`src/rtl/alu_cmd_sequencer.sv`:
```
// Command FIFO + issue/capture sequencer wrapped around a 4-bit combinational ALU.
// Optional `define ALU_ERR_FLAG_EN adds res_err_o and keeps the accumulator on divide/mod by zero.
module alu_cmd_sequencer #(
  parameter int DEPTH = 4
) (
  input  logic                  clk_i,
  input  logic                  rst_ni,
  input  logic                  cmd_valid_i,
  output logic                  cmd_ready_o,
  input  logic [2:0]            cmd_sel_i,
  input  logic [3:0]            cmd_a_i,
  input  logic [3:0]            cmd_b_i,
  input  logic                  cmd_use_acc_i,
  output logic [3:0]            alu_a_o,
  output logic [3:0]            alu_b_o,
  output logic [2:0]            alu_sel_o,
  input  logic [4:0]            alu_out_i,
  output logic                  res_valid_o,
  input  logic                  res_ready_i,
  output logic [4:0]            res_data_o,
  output logic [2:0]            res_sel_o,
  output logic                  busy_o,
`ifdef ALU_ERR_FLAG_EN
  output logic                  res_err_o,
`endif
  output logic [$clog2(DEPTH):0] fifo_count_o
);

  localparam int CW = $clog2(DEPTH) + 1;
  localparam int AW = $clog2(DEPTH);

  typedef enum logic [1:0] {IDLE, ISSUE, CAPTURE, RESULT} state_e;

  typedef struct packed {
    logic [2:0] sel;
    logic [3:0] a;
    logic [3:0] b;
    logic       use_acc;
  } cmd_t;

  cmd_t          mem_q [DEPTH];
  cmd_t          head;
  logic [AW-1:0] wr_ptr_q, rd_ptr_q;
  logic [CW-1:0] count_q, count_d;
  state_e        state_q, state_d;
  logic [3:0]    alu_a_q, alu_a_d, alu_b_q, alu_b_d;
  logic [2:0]    alu_sel_q, alu_sel_d;
  logic          res_valid_q, res_valid_d;
  logic [4:0]    res_data_q, res_data_d;
  logic [2:0]    res_sel_q, res_sel_d;
  logic [4:0]    acc_q, acc_d;
  logic          push, pop, fifo_empty;
`ifdef ALU_ERR_FLAG_EN
  logic          res_err_q, res_err_d, cap_err;
  assign cap_err   = ((alu_sel_q == 3'b011) || (alu_sel_q == 3'b100)) && (alu_b_q == 4'd0);
  assign res_err_o = res_err_q;
`endif

  // Ready is derived from the registered count only, so pop never reaches it combinationally.
  assign fifo_empty   = (count_q == '0);
  assign cmd_ready_o  = (count_q != CW'(DEPTH));
  assign push         = cmd_valid_i && cmd_ready_o;
  assign head         = mem_q[rd_ptr_q];
  assign fifo_count_o = count_q;
  assign busy_o       = (state_q != IDLE) || !fifo_empty;
  assign alu_a_o      = alu_a_q;
  assign alu_b_o      = alu_b_q;
  assign alu_sel_o    = alu_sel_q;
  assign res_valid_o  = res_valid_q;
  assign res_data_o   = res_data_q;
  assign res_sel_o    = res_sel_q;

  always_comb begin
    state_d     = state_q;
    pop         = 1'b0;
    alu_a_d     = alu_a_q;
    alu_b_d     = alu_b_q;
    alu_sel_d   = alu_sel_q;
    res_valid_d = res_valid_q;
    res_data_d  = res_data_q;
    res_sel_d   = res_sel_q;
    acc_d       = acc_q;
`ifdef ALU_ERR_FLAG_EN
    res_err_d   = res_err_q;
`endif
    case (state_q)
      IDLE: begin
        if (!fifo_empty) begin
          pop     = 1'b1;
          state_d = ISSUE;
        end
      end
      ISSUE: state_d = CAPTURE;
      CAPTURE: begin
        res_data_d  = alu_out_i;
        res_sel_d   = alu_sel_q;
        res_valid_d = 1'b1;
`ifdef ALU_ERR_FLAG_EN
        res_err_d   = cap_err;
        if (!cap_err) acc_d = alu_out_i;
`else
        acc_d       = alu_out_i;
`endif
        state_d     = RESULT;
      end
      RESULT: begin
        if (res_ready_i) begin
          res_valid_d = 1'b0;
          if (!fifo_empty) begin
            pop     = 1'b1;
            state_d = ISSUE;
          end else begin
            state_d = IDLE;
          end
        end
      end
      default: state_d = IDLE;
    endcase
    // The accumulator read here was written at the preceding capture, so chaining needs no bypass.
    if (pop) begin
      alu_a_d   = head.use_acc ? acc_q[3:0] : head.a;
      alu_b_d   = head.b;
      alu_sel_d = head.sel;
    end
  end

  always_comb begin
    count_d = count_q;
    case ({push, pop})
      2'b10:   count_d = count_q + CW'(1);
      2'b01:   count_d = count_q - CW'(1);
      default: count_d = count_q;
    endcase
  end

  always_ff @(posedge clk_i) begin
    if (push) mem_q[wr_ptr_q] <= '{sel: cmd_sel_i, a: cmd_a_i, b: cmd_b_i, use_acc: cmd_use_acc_i};
  end

  always_ff @(posedge clk_i) begin
    if (!rst_ni) begin
      state_q     <= IDLE;
      wr_ptr_q    <= '0;
      rd_ptr_q    <= '0;
      count_q     <= '0;
      alu_a_q     <= '0;
      alu_b_q     <= '0;
      alu_sel_q   <= '0;
      res_valid_q <= 1'b0;
      res_data_q  <= '0;
      res_sel_q   <= '0;
      acc_q       <= '0;
`ifdef ALU_ERR_FLAG_EN
      res_err_q   <= 1'b0;
`endif
    end else begin
      state_q     <= state_d;
      count_q     <= count_d;
      alu_a_q     <= alu_a_d;
      alu_b_q     <= alu_b_d;
      alu_sel_q   <= alu_sel_d;
      res_valid_q <= res_valid_d;
      res_data_q  <= res_data_d;
      res_sel_q   <= res_sel_d;
      acc_q       <= acc_d;
`ifdef ALU_ERR_FLAG_EN
      res_err_q   <= res_err_d;
`endif
      if (push) wr_ptr_q <= wr_ptr_q + AW'(1);
      if (pop)  rd_ptr_q <= rd_ptr_q + AW'(1);
    end
  end

endmodule

```
`config.mk`:
```
export PLATFORM = ihp-sg13g2
export DESIGN_NAME = alu_cmd_sequencer
export DESIGN_NICKNAME = d
export VERILOG_FILES = /design/src/rtl/alu_cmd_sequencer.sv
export SDC_FILE = /design/constraint.sdc
export NUM_CORES = 1
export LEC_CHECK = 0
export BUFFER_PORTS_ARGS = -buffer_cell sg13g2_buf_2
export CORE_MARGIN = 22
export CORE_UTILIZATION = 50
export CTS_CLUSTER_SIZE = 4
export DETAILED_ROUTE_END_ITERATION = 8
export PLACE_DENSITY_LB_ADDON = 0.08
export RECOVER_POWER = 25
export SLEW_MARGIN = 20
export SYNTH_ARGS = -nofsm -noshare
export SYNTH_HDL_FRONTEND = slang
export SYNTH_SLANG_ARGS = --single-unit
export TNS_END_PERCENT = 50
```
`constraint.sdc`:
```
create_clock -name clk_i -period 2.9 [get_ports clk_i]
set_clock_uncertainty 0.1 [all_clocks]
set_input_delay 0.58 -clock clk_i [delete_from_list [all_inputs] [get_ports clk_i]]
set_output_delay 0.58 -clock clk_i [all_outputs]
set_load 0.01 [all_outputs]
```
After elaboration in Yosys (flattened, before gate mapping)
Memories as Yosys holds them, arrays and structs flattened. A register that Yosys moved wholly into a read port is not among the register bits.
Index checks and enable logic that the tools add are counted.
- bits in registers: 29
- input bits: 21
- memories kept: 1
- word-level logic and storage cells: 48
- bits in writable memories: 48
- output and inout bits: 25
- reductions and logical operators: 10
- muxes and demuxes: 15
- add/sub/neg operators: 4
- equality and inequality tests: 8
- memory list (name ; words ; bits a word ; read ports ; clocked after Yosys merged registers in ; write ports ; RTL line ; source):
    mem_q ; 4 ; 12 ; 1 ; 1 ; 1 ; 41 ; cmd_t mem_q [DEPTH];
- operators with widths (cell ; number):
    two-way mux 2 bit ; 4
    one-hot mux 2 bit (4 select lines) ; 1
    == test 2 bit (second input constant) ; 3
    two-way mux 1 bit ; 6
    one-hot mux 3 bit (2 select lines) ; 1
    nonzero test 2 bit ; 3
    adder 2 x 1 -> 2 bit (second input constant) ; 2
    == test 2 x 1 -> 1 bit (second input constant) ; 2
    two-way mux 4 bit ; 1
    != test 2 bit (second input constant) ; 2
    one-hot mux 1 bit (2 select lines) ; 2
    AND reduction 2 bit ; 2
    adder 3 x 1 -> 3 bit (second input constant) ; 1
    zero test 3 bit ; 1
    != test 3 bit (second input constant) ; 1
    subtractor 3 x 1 -> 3 bit (second input constant) ; 1
    zero test 2 bit ; 1
    logical AND 1 bit ; 1
    zero test 1 bit ; 1
    logical OR 1 bit ; 1

Logic depth before layout (Yosys ltp)
Gate-level depths: netlist (run 1).
- depth after elaboration: 6
- gate-level depth with buffers: 6
- mapped depth without buffers: 5

Worst setup path before layout (run 1)
Ideal clock, no wire load.
- kind: in2reg
- start point: input cmd_valid_i
- end point: memory mem_q[0][10] (netlist bit)
- setup time: 0.122 ns
- path slack: 1.454 ns
- arrival time: 1.224 ns
- required time: 2.678 ns
- cell stages on the path: 6
- buffers on the path: 1
- cells stage by stage: inv_1 > a21oi_2 > inv_1 > nor3_2 > buf_8 > mux2_1
- word-level cells in the longest chain between the ends: 3
- RTL lines (what ; RTL line ; source):
    start, declared ; 8 ; input logic cmd_valid_i,
    logical AND 1 bit ; 62 ; assign push = cmd_valid_i && cmd_ready_o;
    two-way mux 1 bit ; 137 ; if (push) mem_q[wr_ptr_q] <= '{sel: cmd_sel_i, a: cmd_a_i, b: cmd_b_i, use_acc: cmd_use_acc_i};
    two-way mux 1 bit (not written as such) ; 137 ;
    end, declared ; 41 ;
Every way passes these cells.

Worst setup path after layout (run 1)
- start point: register count_q[1], in the netlist fifo_count_o[1]
- end point: memory mem_q[0][10] (netlist bit)
- word-level cells in the longest chain between the ends: 4
- RTL lines (what ; RTL line ; source):
    start, declared ; 44 ; logic [CW-1:0] count_q, count_d;
    start signal, assigned ; 158 ; count_q <= count_d;
    != test 3 bit ; 61 ; assign cmd_ready_o = (count_q != CW'(DEPTH));
    logical AND 1 bit ; 62 ;
    two-way mux 1 bit ; 137 ;
    two-way mux 1 bit (not written as such) ; 137 ;
Every way passes these cells.

==> results of run 1 <==
## layout make-up
| class | instances | area (sq um) |
|---|---|---|
| Clock buffer | 17 | 392 |
| Sequential cell | 79 | 3870 |
| Inverter | 11 | 59.9 |
| Fill cell | 609 | 4660 |
| Timing Repair Buffer | 61 | 510 |
| Tie cell | 79 | 573 |
| Multi-Input combinational cell | 162 | 2300 |
| Clock inverter | 1 | 5.44 |
## cell usage in the layout (no fill, tap or decap), types with 2 or more instances in the layout
master,instances
a21oi_1,23
o21ai_1,16
mux2_1,53
buf_8,16
nand2_1,19
inv_1,12
nor2_1,10
tiehi,79
dfrbpq_1,79
mux4_1,12
and2_1,3
xnor2_1,4
nand2b_1,7
nand3b_1,2
buf_2,37
buf_1,24
nand3_1,5
## layer usage
| layer | wire length [um] | vias up |
|---|---|---|
| Metal3 | 4570 | 8 |
| Metal1 | - | 1231 |
| Metal2 | 5260 | 929 |
| Metal5 | 0 | - |
| Metal4 | 55 | 0 |
## metrics by stage
step,instance area (sq um),hold WS (ns),utilization [%],instances,total power (W)
floorplan,6970,0.199,-,345,0.00255
global placement,7340,0.192,59.4,392,0.00277
detailed placement,7340,0.199,59.4,392,0.00278
CTS,7740,0.207,62.6,410,0.00348
global route,7710,0.226,62.3,410,0.00359
finish,7710,0.203,62.3,410,0.00343
## report_power, final
part	internal [W]	total, W	switching [W]
clock network	0.000416	0.000691	0.000275
registers	0.00191	0.00205	0.000134
logic	0.000392	0.000693	0.000301
## cells by family after synthesis
| logic type | after synthesis | synth area share [%] |
|---|---|---|
| AO/OA/AOI/OAI | 41 | 6.09 |
| XOR/XNOR | 5 | 1.13 |
| buffers and inverters | 25 | 3.32 |
| flip-flops | 79 | 60.4 |
| multiplexers | 65 | 22.2 |
| other | 1 | 0.113 |
| AND/OR/NAND/NOR | 51 | 6.74 |
## critical path: stages (launching register included)
cell      delay, ns
dfrbpq_1       0.25
nor2_1         0.09
a21oi_1        0.29
inv_1          0.12
nor3_2         0.29
buf_1          0.29
mux2_1         0.21
## how the worst min path moves through the flow
| stage | start | endpoint | slack [ns] | depth (start not counted) |
|---|---|---|---|---|
| final | res_sel_o[0] | res_sel_o[0] | 0.20 | 2 |
| after floorplan | mem_q[0][10] | mem_q[0][10] | 0.20 | 1 |
| after global placement | acc_q[4] | acc_q[4] | 0.19 | 2 |
| after CTS | alu_sel_o[1] | res_sel_o[1] | 0.21 | 2 |
| after detailed placement | res_sel_o[0] | res_sel_o[0] | 0.20 | 2 |
| after global routing | alu_b_o[1] | alu_b_o[1] | 0.23 | 2 |
## flip-flops by register name (all words and copies together), names as in the netlist, named ones only
register and flops:
wr_ptr_q 2, alu_a_o 4, alu_sel_o 3, res_sel_o 3, fifo_count_o 3, rd_ptr_q 2
mem_q 48, res_valid_o 1, state_q 2, alu_b_o 4, acc_q 5
==> results.py, run 1 <==
metrics = {
    "clock_network": {
        "root_buffer": "buf_4",
        "cts_tree": "built",
        "clk_pin_slew_ns": 0.03,
        "cts_resized": 0,
        "cts_buffers": 17,
        "cts.path.max_buffers": 2,
        "htree_levels": 4,
        "clk_latency_ns": 0.33,
        "cts_setup_buffers": 0,
        "ctsHoldBuffers": 0,
        "cts_num_sinks": 79,
    },
    "logic_synthesis": {
        "syn_area_sq_mm": 0.00640,
        "synthTopCellsByArea": "dfrbpq_1, mux2_1, mux4_1, a21oi_1, o21ai_1",
        "synth.avg_cell_area_sq_um": 24.0,
        "synth_cells": 267,
        "synth_top_flop_cell": "dfrbpq_1",
        "ys_seq_elements": 79,
        "synth.largest_area_cell": "dfrbpq_1",
        "yosysTopAreaCellShare_pct": 60.4,
        "synthTopCellsByCount": "dfrbpq_1, mux2_1, a21oi_1",
        "yosysMostFrequentCell": "dfrbpq_1",
        "yosys_warnings": 1,
        "ys_seq_area_share_pct": 60.4,
        "synth.distinct_cells": 28,
    },
    "route": {
        "first_iter_violations": 69,
        "wl_per_cell_um": 24.1,
        "firstDrtPassIters": 4,
        "wl_um": 9890,
        "vias": 2168,
        "route.antenna.remaining_nets": 0,
        "routed_via_density": 5.29,
        "route.detailed.drc": 0,
    },
    "setup_path": {
        "worst_r2r_endpoint": "mem_q[0][10]",
        "worst_setup_path_end_kind": "register",
        "regToRegStartpoint": "fifo_count_o[1]",
        "cp_max_fo": 8,
        "critPathKind": "register to register",
        "cp_data_required_time_ns": 3.01,
        "r2r_setup_slack_ns": 1.13,
        "startpoint": "fifo_count_o[1]",
        "endpoint": "mem_q[0][10]",
        "cp.arrival_ns": 1.88,
        "ff2ff_path_depth": 6,
        "crit_path_start_kind": "register",
    },
    "status": {
        "violations": "fanout limit",
        "status": "finished with violations",
    },
    "global_routing": {
        "grt_pass1_wl_um": 15500,
        "antenna_found_initial": 0,
        "grt_pass1_vias": 2419,
        "use_metal4_pct": 0,
        "grt.overflow.total": 0,
        "grt_usage_pct": 5.81,
        "grt_start_max_net_pins": 17,
        "gr-max-usage-layer": "Metal2",
        "gr-usage-metal3_pct": 9.42,
        "grt_use_metal2_pct": 14.4,
    },
    "floorplan": {
        "start_util_pct": 51.8,
        "die_h_um": 157,
        "die-area_sq_mm": 0.0247,
        "rows": 29,
        "tap-cell-count": 0,
        "pin_count": 46,
        "coreArea_sq_mm": 0.0124,
        "die_w_um": 157,
    },
    "timing": {
        "slew_headroom_pct": 82.0,
        "setup_slack_ns": 1.13,
        "setup_violations": 0,
        "finalMaxSlewViolations": 0,
        "drv_fanout": 1,
        "min_period_ns": 1.77,
        "fin_tns_setup_ns": 0,
        "tightest_slew_ns": 0.451,
        "finalCritPeriodShare_pct": 60.9,
        "fmax_mhz": 566,
        "rsz0062_at_grt": "no",
        "hold_viol": 0,
    },
    "finish": {
        "drive_above_1_share_pct": 13.4,
        "area_growth_syn_to_layout_pct": 20.4,
        "diodes": 0,
        "final_nets": 432,
    },
    "place": {
        "gp_congestion": 0.497,
        "pre_cts_slack_ns": 0.940,
        "io_buffer_count": 45,
        "hpwl_um": 7470,
    },
    "pwr": {
        "power.density_mw_per_mm2": 445,
        "irDropWorstVdd_uv": 3170,
        "leakage_nw": 337,
    },
    "flow_run": {
        "cap_violations": 0,
    },
    "hold_path": {
        "hold_path_class": "register to register",
    },
}
Note: power is estimated with default switching activity, not from simulation.
==> run 2, diff against run 1 <==
ABC_AREA = 1   (was default)
clock period = 1.8 ns   (was 2.9 ns; I/O delays follow)
==> run 2 against run 1 <==
  * The run still ends with fanout limit unresolved
  * Count of clock-buffer cells in the layout is the same
  * Combinational power grew 100%
  * Worst setup slack got worse by 0.83 ns
  * Core utilization fell by 1.1 points
  * Critical path type unchanged
  * Critical endpoint is now mem_q[3][10]
  * Largest cell class unchanged
  * Largest power group unchanged
==> results.py, run 2 <==
metrics = {
    "floorplan": {
        "die-area_sq_mm": 0.0255,
        "coreArea_sq_mm": 0.0131,
        "tap-cell-count": 0,
        "die_w_um": 160,
        "die_h_um": 160,
        "pin_count": 46,
        "rows": 30,
        "start_util_pct": 51.2,
    },
    "setup_path": {
        "crit_top_cell": "buf_2",
        "cp_max_fo": 8,
        "slowest_delay_ns": 0.24,
        "endpoint": "mem_q[3][10]",
        "r2r_setup_slack_ns": 0.30,
        "crit_chain": "nor2_1 > nand2_2 > nand2_1 > nor3_1 > buf_2 > buf_2 > nor2_2 > a21oi_2",
        "critical-path-top-delay-family": "simple AND/OR/NAND/NOR gates",
        "worst_r2r_endpoint": "mem_q[3][10]",
        "regToRegStartpoint": "fifo_count_o[0]",
        "crit_path_start_kind": "register",
        "startpoint": "fifo_count_o[0]",
        "cp_data_required_time_ns": 1.91,
        "cp_num_buf_inv": 2,
        "cp.depth": 8,
        "worst_setup_path_end_kind": "register",
        "ff2ff_path_depth": 8,
        "cp.arrival_ns": 1.61,
        "critPathKind": "register to register",
        "worst_path_max_delay_cell": "nor3_1",
    },
    "status": {
        "status": "finished with violations",
        "violations": "fanout limit",
    },
    "clock_network": {
        "cts_num_sinks": 79,
        "cts_buffers": 17,
        "htree_levels": 4,
        "cts_tree": "built",
        "cts_setup_buffers": 0,
        "root_buffer": "buf_4",
        "clk_pin_slew_ns": 0.03,
        "clk_latency_ns": 0.33,
        "cts.path.max_buffers": 2,
        "cts_resized": 0,
        "ctsHoldBuffers": 0,
    },
    "route": {
        "routed_via_density": 5.24,
        "wl_per_cell_um": 19.8,
        "vias": 2950,
        "first_iter_violations": 130,
        "routed-wl-metal4_um": 177,
        "route.antenna.remaining_nets": 0,
        "firstDrtPassIters": 4,
        "wl_um": 11200,
        "wl_metal3_um": 5210,
        "metal2_length_um": 5770,
        "route.detailed.drc": 0,
    },
    "finish": {
        "drive_above_1_share_pct": 12.4,
        "top_regs": "mem_q (48), acc_q (5)",
        "final_nets": 585,
        "largest_reg_flops": 48,
        "area_growth_syn_to_layout_pct": 19.6,
        "fin_area_sq_mm": 0.00801,
        "regMostFlops": "mem_q",
        "most-common-layout-cells": "o21ai_1, dfrbpq_1, tiehi, nand2_1, inv_1",
        "diodes": 0,
        "layout_commonest_cell": "o21ai_1",
    },
    "timing": {
        "min_period_ns": 1.50,
        "drv_fanout": 1,
        "setup_violations": 0,
        "fin_tns_setup_ns": 0,
        "tightest_slew_ns": 0.383,
        "slew_headroom_pct": 84.7,
        "finalMaxSlewViolations": 0,
        "finalCritPeriodShare_pct": 83.3,
        "rsz0062_at_grt": "no",
        "hold_viol": 0,
        "fmax_mhz": 667,
    },
    "global_routing": {
        "grt.overflow.total": 0,
        "antenna_found_initial": 0,
        "grt_pass1_vias": 3016,
        "grt_usage_pct": 6.29,
        "grt_pass1_wl_um": 18400,
        "grt_start_max_net_pins": 17,
    },
    "place": {
        "placed_cell_area_sq_mm": 0.00767,
        "io_buffer_count": 45,
        "hpwl_um": 8620,
        "gp_congestion": 0.509,
    },
    "logic_synthesis": {
        "synth.distinct_cells": 23,
        "synth_top_flop_cell": "dfrbpq_1",
        "yosysTopAreaCellShare_pct": 57.8,
        "ys_seq_area_share_pct": 57.8,
        "yosys_warnings": 1,
        "synth.avg_cell_area_sq_um": 16.2,
        "synthTopCellsByCount": "o21ai_1, dfrbpq_1, nand2_1",
        "ys_seq_elements": 79,
        "synthTopCellsByArea": "dfrbpq_1, o21ai_1, a21oi_1, nand2_1, inv_1",
        "synth_cells": 413,
        "syn_area_sq_mm": 0.00669,
        "yosysMostFrequentCell": "o21ai_1",
        "synth.largest_area_cell": "dfrbpq_1",
    },
    "pwr": {
        "irDropWorstVdd_uv": 6450,
        "leakage_nw": 345,
        "power.density_mw_per_mm2": 769,
        "power_w": 0.00616,
    },
    "flow_run": {
        "cap_violations": 0,
    },
    "hold_path": {
        "hold_path_class": "primary input to register",
    },
}
-- run 2: cell types whose count changed in the layout (fill, tap and decap cells not counted), sizes merged, moves of 16 or more --
cell / change
a21oi: +33
o21ai: +71
nor2: +25
buf: +16
inv: +42
mux2: -53
nand2: +42
-- run 2: through the flow --
stage	hold WS [ns]	setup WS [ns]	util, %	cells
floorplan	0.167	0.666	-	491
global placement	0.175	0.378	58.7	545
detailed placement	0.180	0.362	58.7	545
CTS	0.0789	0.414	61.7	563
global route	0.0750	0.168	61.3	563
finish	0.0916	0.300	61.3	563
-- run 2: report_power, final --
group / total (W) / switching (W) / internal [W]
Sequential: 0.00364 / 0.000268 / 0.00337
Combinational: 0.00141 / 0.000865 / 0.000544
Clock: 0.00111 / 0.000438 / 0.000671
Total: 0.00616 / 0.00157 / 0.00459
-- run 2: layout make-up --
class	count	area [sq um]
Tie cell	79	573
Clock buffer	17	392
Clock inverter	1	5.44
Sequential cell	79	3870
Inverter	53	290
Multi-Input combinational cell	257	2240
Timing Repair Buffer	77	633
Fill cell	739	5060
-- run 2: worst min-delay path: stages --
cell and delay [ns]:
buf_2 0.06, inv_1 0.03, a21oi_1 0.05
-- run 2: cell families (layout without fill, tap and decap cells) --
family / after synthesis / in the layout / share of synthesized area [%]
buffers and inverters: 76 / 148 / 8.19
and+or+nand+nor: 112 / 112 / 13.6
AOI/OAI and AO/OA: 144 / 144 / 20.1
DFF: 79 / 79 / 57.8
other: 1 / 79 / 0.108
xor gates and xnor gates: 1 / 1 / 0.217
-- run 2: worst min path at each step --
stage | start | to | slack [ns] | cells past startpoint
detailed placement | alu_b_o[1] | alu_b_o[1] | 0.18 | 2
floorplan | mem_q[0][5] | mem_q[0][5] | 0.17 | 2
global route | alu_out_i[4] | acc_q[4] | 0.08 | 3
finish | alu_out_i[1] | acc_q[1] | 0.09 | 3
CTS | alu_out_i[2] | acc_q[2] | 0.08 | 3
global placement | alu_b_o[0] | alu_b_o[0] | 0.17 | 2
-- run 2: layer usage --
layer,up-vias,part of all wire [%],global-route usage [%]
Metal5,-,0,0
Metal4,0,1.6,0
Metal3,40,47,10.6
Metal2,1275,52,15.1
Metal1,1635,-,-
==> run 3, diff against run 2 <==
clock period = 1.35 ns   (was 1.8 ns; I/O delays follow)
==> run 3 against run 2 <==
  * Final cell count rose by 2.3%
  * Register-to-register slack got worse by 0.14 ns
  * Clock power rose by 32%
  * Final area rose by 2.8%
  * Worst setup slack got worse by 0.20 ns
  * Non-clock buffer count rose by 13
  * The run still ends with fanout limit unresolved
  * Total power rose by 35%
  * Largest cell class unchanged
  * Critical path depth fell by 5
  * Sequential cell count did not move
  * Sequential share of layout area fell by 1.3 points
==> results.py, run 3 (same netlist as run 2, synthesis figures left out) <==
metrics = {
    "floorplan": {
        "start_util_pct": 51.2,
        "tap-cell-count": 0,
        "rows": 30,
        "die_h_um": 160,
        "die_w_um": 160,
        "pin_count": 46,
        "coreArea_sq_mm": 0.0131,
        "die-area_sq_mm": 0.0255,
    },
    "setup_path": {
        "cp_num_buf_inv": 1,
        "worst_setup_path_end_kind": "output pin",
        "slowest_delay_ns": 0.23,
        "cp_max_fo": 5,
        "crit_chain": "nor3_2 > nand2b_1 > buf_2",
        "worst_path_max_delay_cell": "dfrbpq_1",
        "cp_data_required_time_ns": 0.98,
        "critical-path-top-delay-family": "flip-flops",
        "crit_path_start_kind": "register",
        "r2r_setup_slack_ns": 0.16,
        "cp.arrival_ns": 0.88,
        "critPathKind": "register to output pin",
    },
    "status": {
        "status": "finished with violations",
        "violations": "fanout limit",
    },
    "timing": {
        "fin_tns_setup_ns": 0,
        "finalMaxSlewViolations": 0,
        "hold_viol": 0,
        "finalCritPeriodShare_pct": 92.6,
        "slew_headroom_pct": 89.7,
        "rsz0062_at_grt": "no",
        "min_period_ns": 1.25,
        "tightest_slew_ns": 0.259,
        "fmax_mhz": 800,
        "setup_violations": 0,
        "drv_fanout": 1,
    },
    "clock_network": {
        "clk_latency_ns": 0.33,
        "clk_pin_slew_ns": 0.03,
        "cts.path.max_buffers": 2,
        "cts_tree": "built",
        "root_buffer": "buf_4",
        "cts_buffers": 17,
        "htree_levels": 4,
        "cts_num_sinks": 79,
    },
    "place": {
        "placed_cell_area_sq_mm": 0.00777,
        "gp_congestion": 0.506,
        "hpwl_um": 8850,
        "io_buffer_count": 45,
    },
    "global_routing": {
        "grt_pass1_vias": 3090,
        "grt.overflow.total": 0,
        "grt_usage_pct": 6.41,
        "antenna_found_initial": 0,
        "grt_pass1_wl_um": 18600,
        "grt_start_max_net_pins": 17,
    },
    "finish": {
        "diodes": 0,
        "fill_cells": 703,
        "final_nets": 598,
        "multiInputGateArea_sq_mm": 0.00226,
        "fin_area_sq_mm": 0.00823,
        "most-common-layout-cells": "o21ai_1, dfrbpq_1, tiehi, nand2_1, inv_1",
        "layout_commonest_cell": "o21ai_1",
        "seqCellArea_sq_mm": 0.00387,
        "drive_above_1_share_pct": 14.9,
        "area_growth_syn_to_layout_pct": 23.0,
        "largest_reg_flops": 48,
        "regMostFlops": "mem_q",
        "top_regs": "mem_q (48), acc_q (5)",
    },
    "route": {
        "routed_via_density": 5.12,
        "wl_metal3_um": 5150,
        "route.detailed.drc": 0,
        "first_iter_violations": 93,
        "routed-wl-metal4_um": 94,
        "metal2_length_um": 6170,
        "route.antenna.remaining_nets": 0,
        "wl_um": 11400,
        "wl_per_cell_um": 19.8,
        "vias": 2951,
        "firstDrtPassIters": 4,
    },
    "flow_run": {
        "cap_violations": 0,
    },
    "hold_path": {
        "hold_path_class": "primary input to register",
    },
    "pwr": {
        "irDropWorstVdd_uv": 11400,
        "leakage_nw": 342,
        "power.density_mw_per_mm2": 1010,
    },
}
## run 3: changes by cell type in the layout (fill, tap and decap cells not counted), moves of 2 or more
| cell | change |
|---|---|
| buf_4 | +5 |
| dlygate4sd3_1 | +5 |
| buf_1 | -4 |
| nor3_1 | -2 |
| buf_2 | +6 |
| nor3_2 | +2 |
## run 3: path summary, 6_finish.rpt
check,depth (start not counted),to,startpoint
setup / recovery,3,busy_o,fifo_count_o[2]
setup reg to reg,8,alu_a_o[1],register
hold / removal,3,res_sel_o[2],rst_ni
hold reg to reg,2,alu_b_o[0],alu_b_o[0]
## run 3: metrics by stage
step	worst slack, ns	hold slack, ns	utilization, %	instances	power (W)
global route	0.00372	0.0408	63.0	576	0.00881
global placement	0.122	0.179	59.5	553	0.00683
detailed placement	0.0986	0.181	59.5	553	0.00690
CTS	0.0843	0.00294	63.1	575	0.00841
floorplan	0.239	0.167	-	491	0.00621
finish	0.100	0.0494	63.0	576	0.00831
## run 3: report_power, final
| group | internal (W) | switching, W |
|---|---|---|
| Clock | 0.000894 | 0.000578 |
| Combinational | 0.000801 | 0.00117 |
| Sequential | 0.00450 | 0.000363 |
| Total | 0.00619 | 0.00211 |
## run 3: what timing repair did
item,CTS,global route
endpoints found under the setup margin,0,12
hold buffers,4,1
resized for setup,0,5
setup buffers,0,0
hold endpoints to repair,4,1
## run 3: area by class of cell
type / count / area share (%)
Sequential cell: 79 / 47.0
Multi-Input combinational cell: 257 / 27.5
Timing Repair Buffer: 90 / 10.2
Tie cell: 79 / 6.96
Clock buffer: 17 / 4.76
Inverter: 53 / 3.53
Clock inverter: 1 / 0.0661
## run 3: worst min-delay path, cell delays in order
cell and delay, ns:
buf_2 0.10, o21ai_1 0.05, a21oi_1 0.03
## run 3: routing by layer
layer,vias up,track usage (%),part of all wire (%)
Metal5,-,0,0
Metal4,0,0,0.82
Metal3,27,10.7,45
Metal2,1261,15.5,54
Metal1,1663,-,-
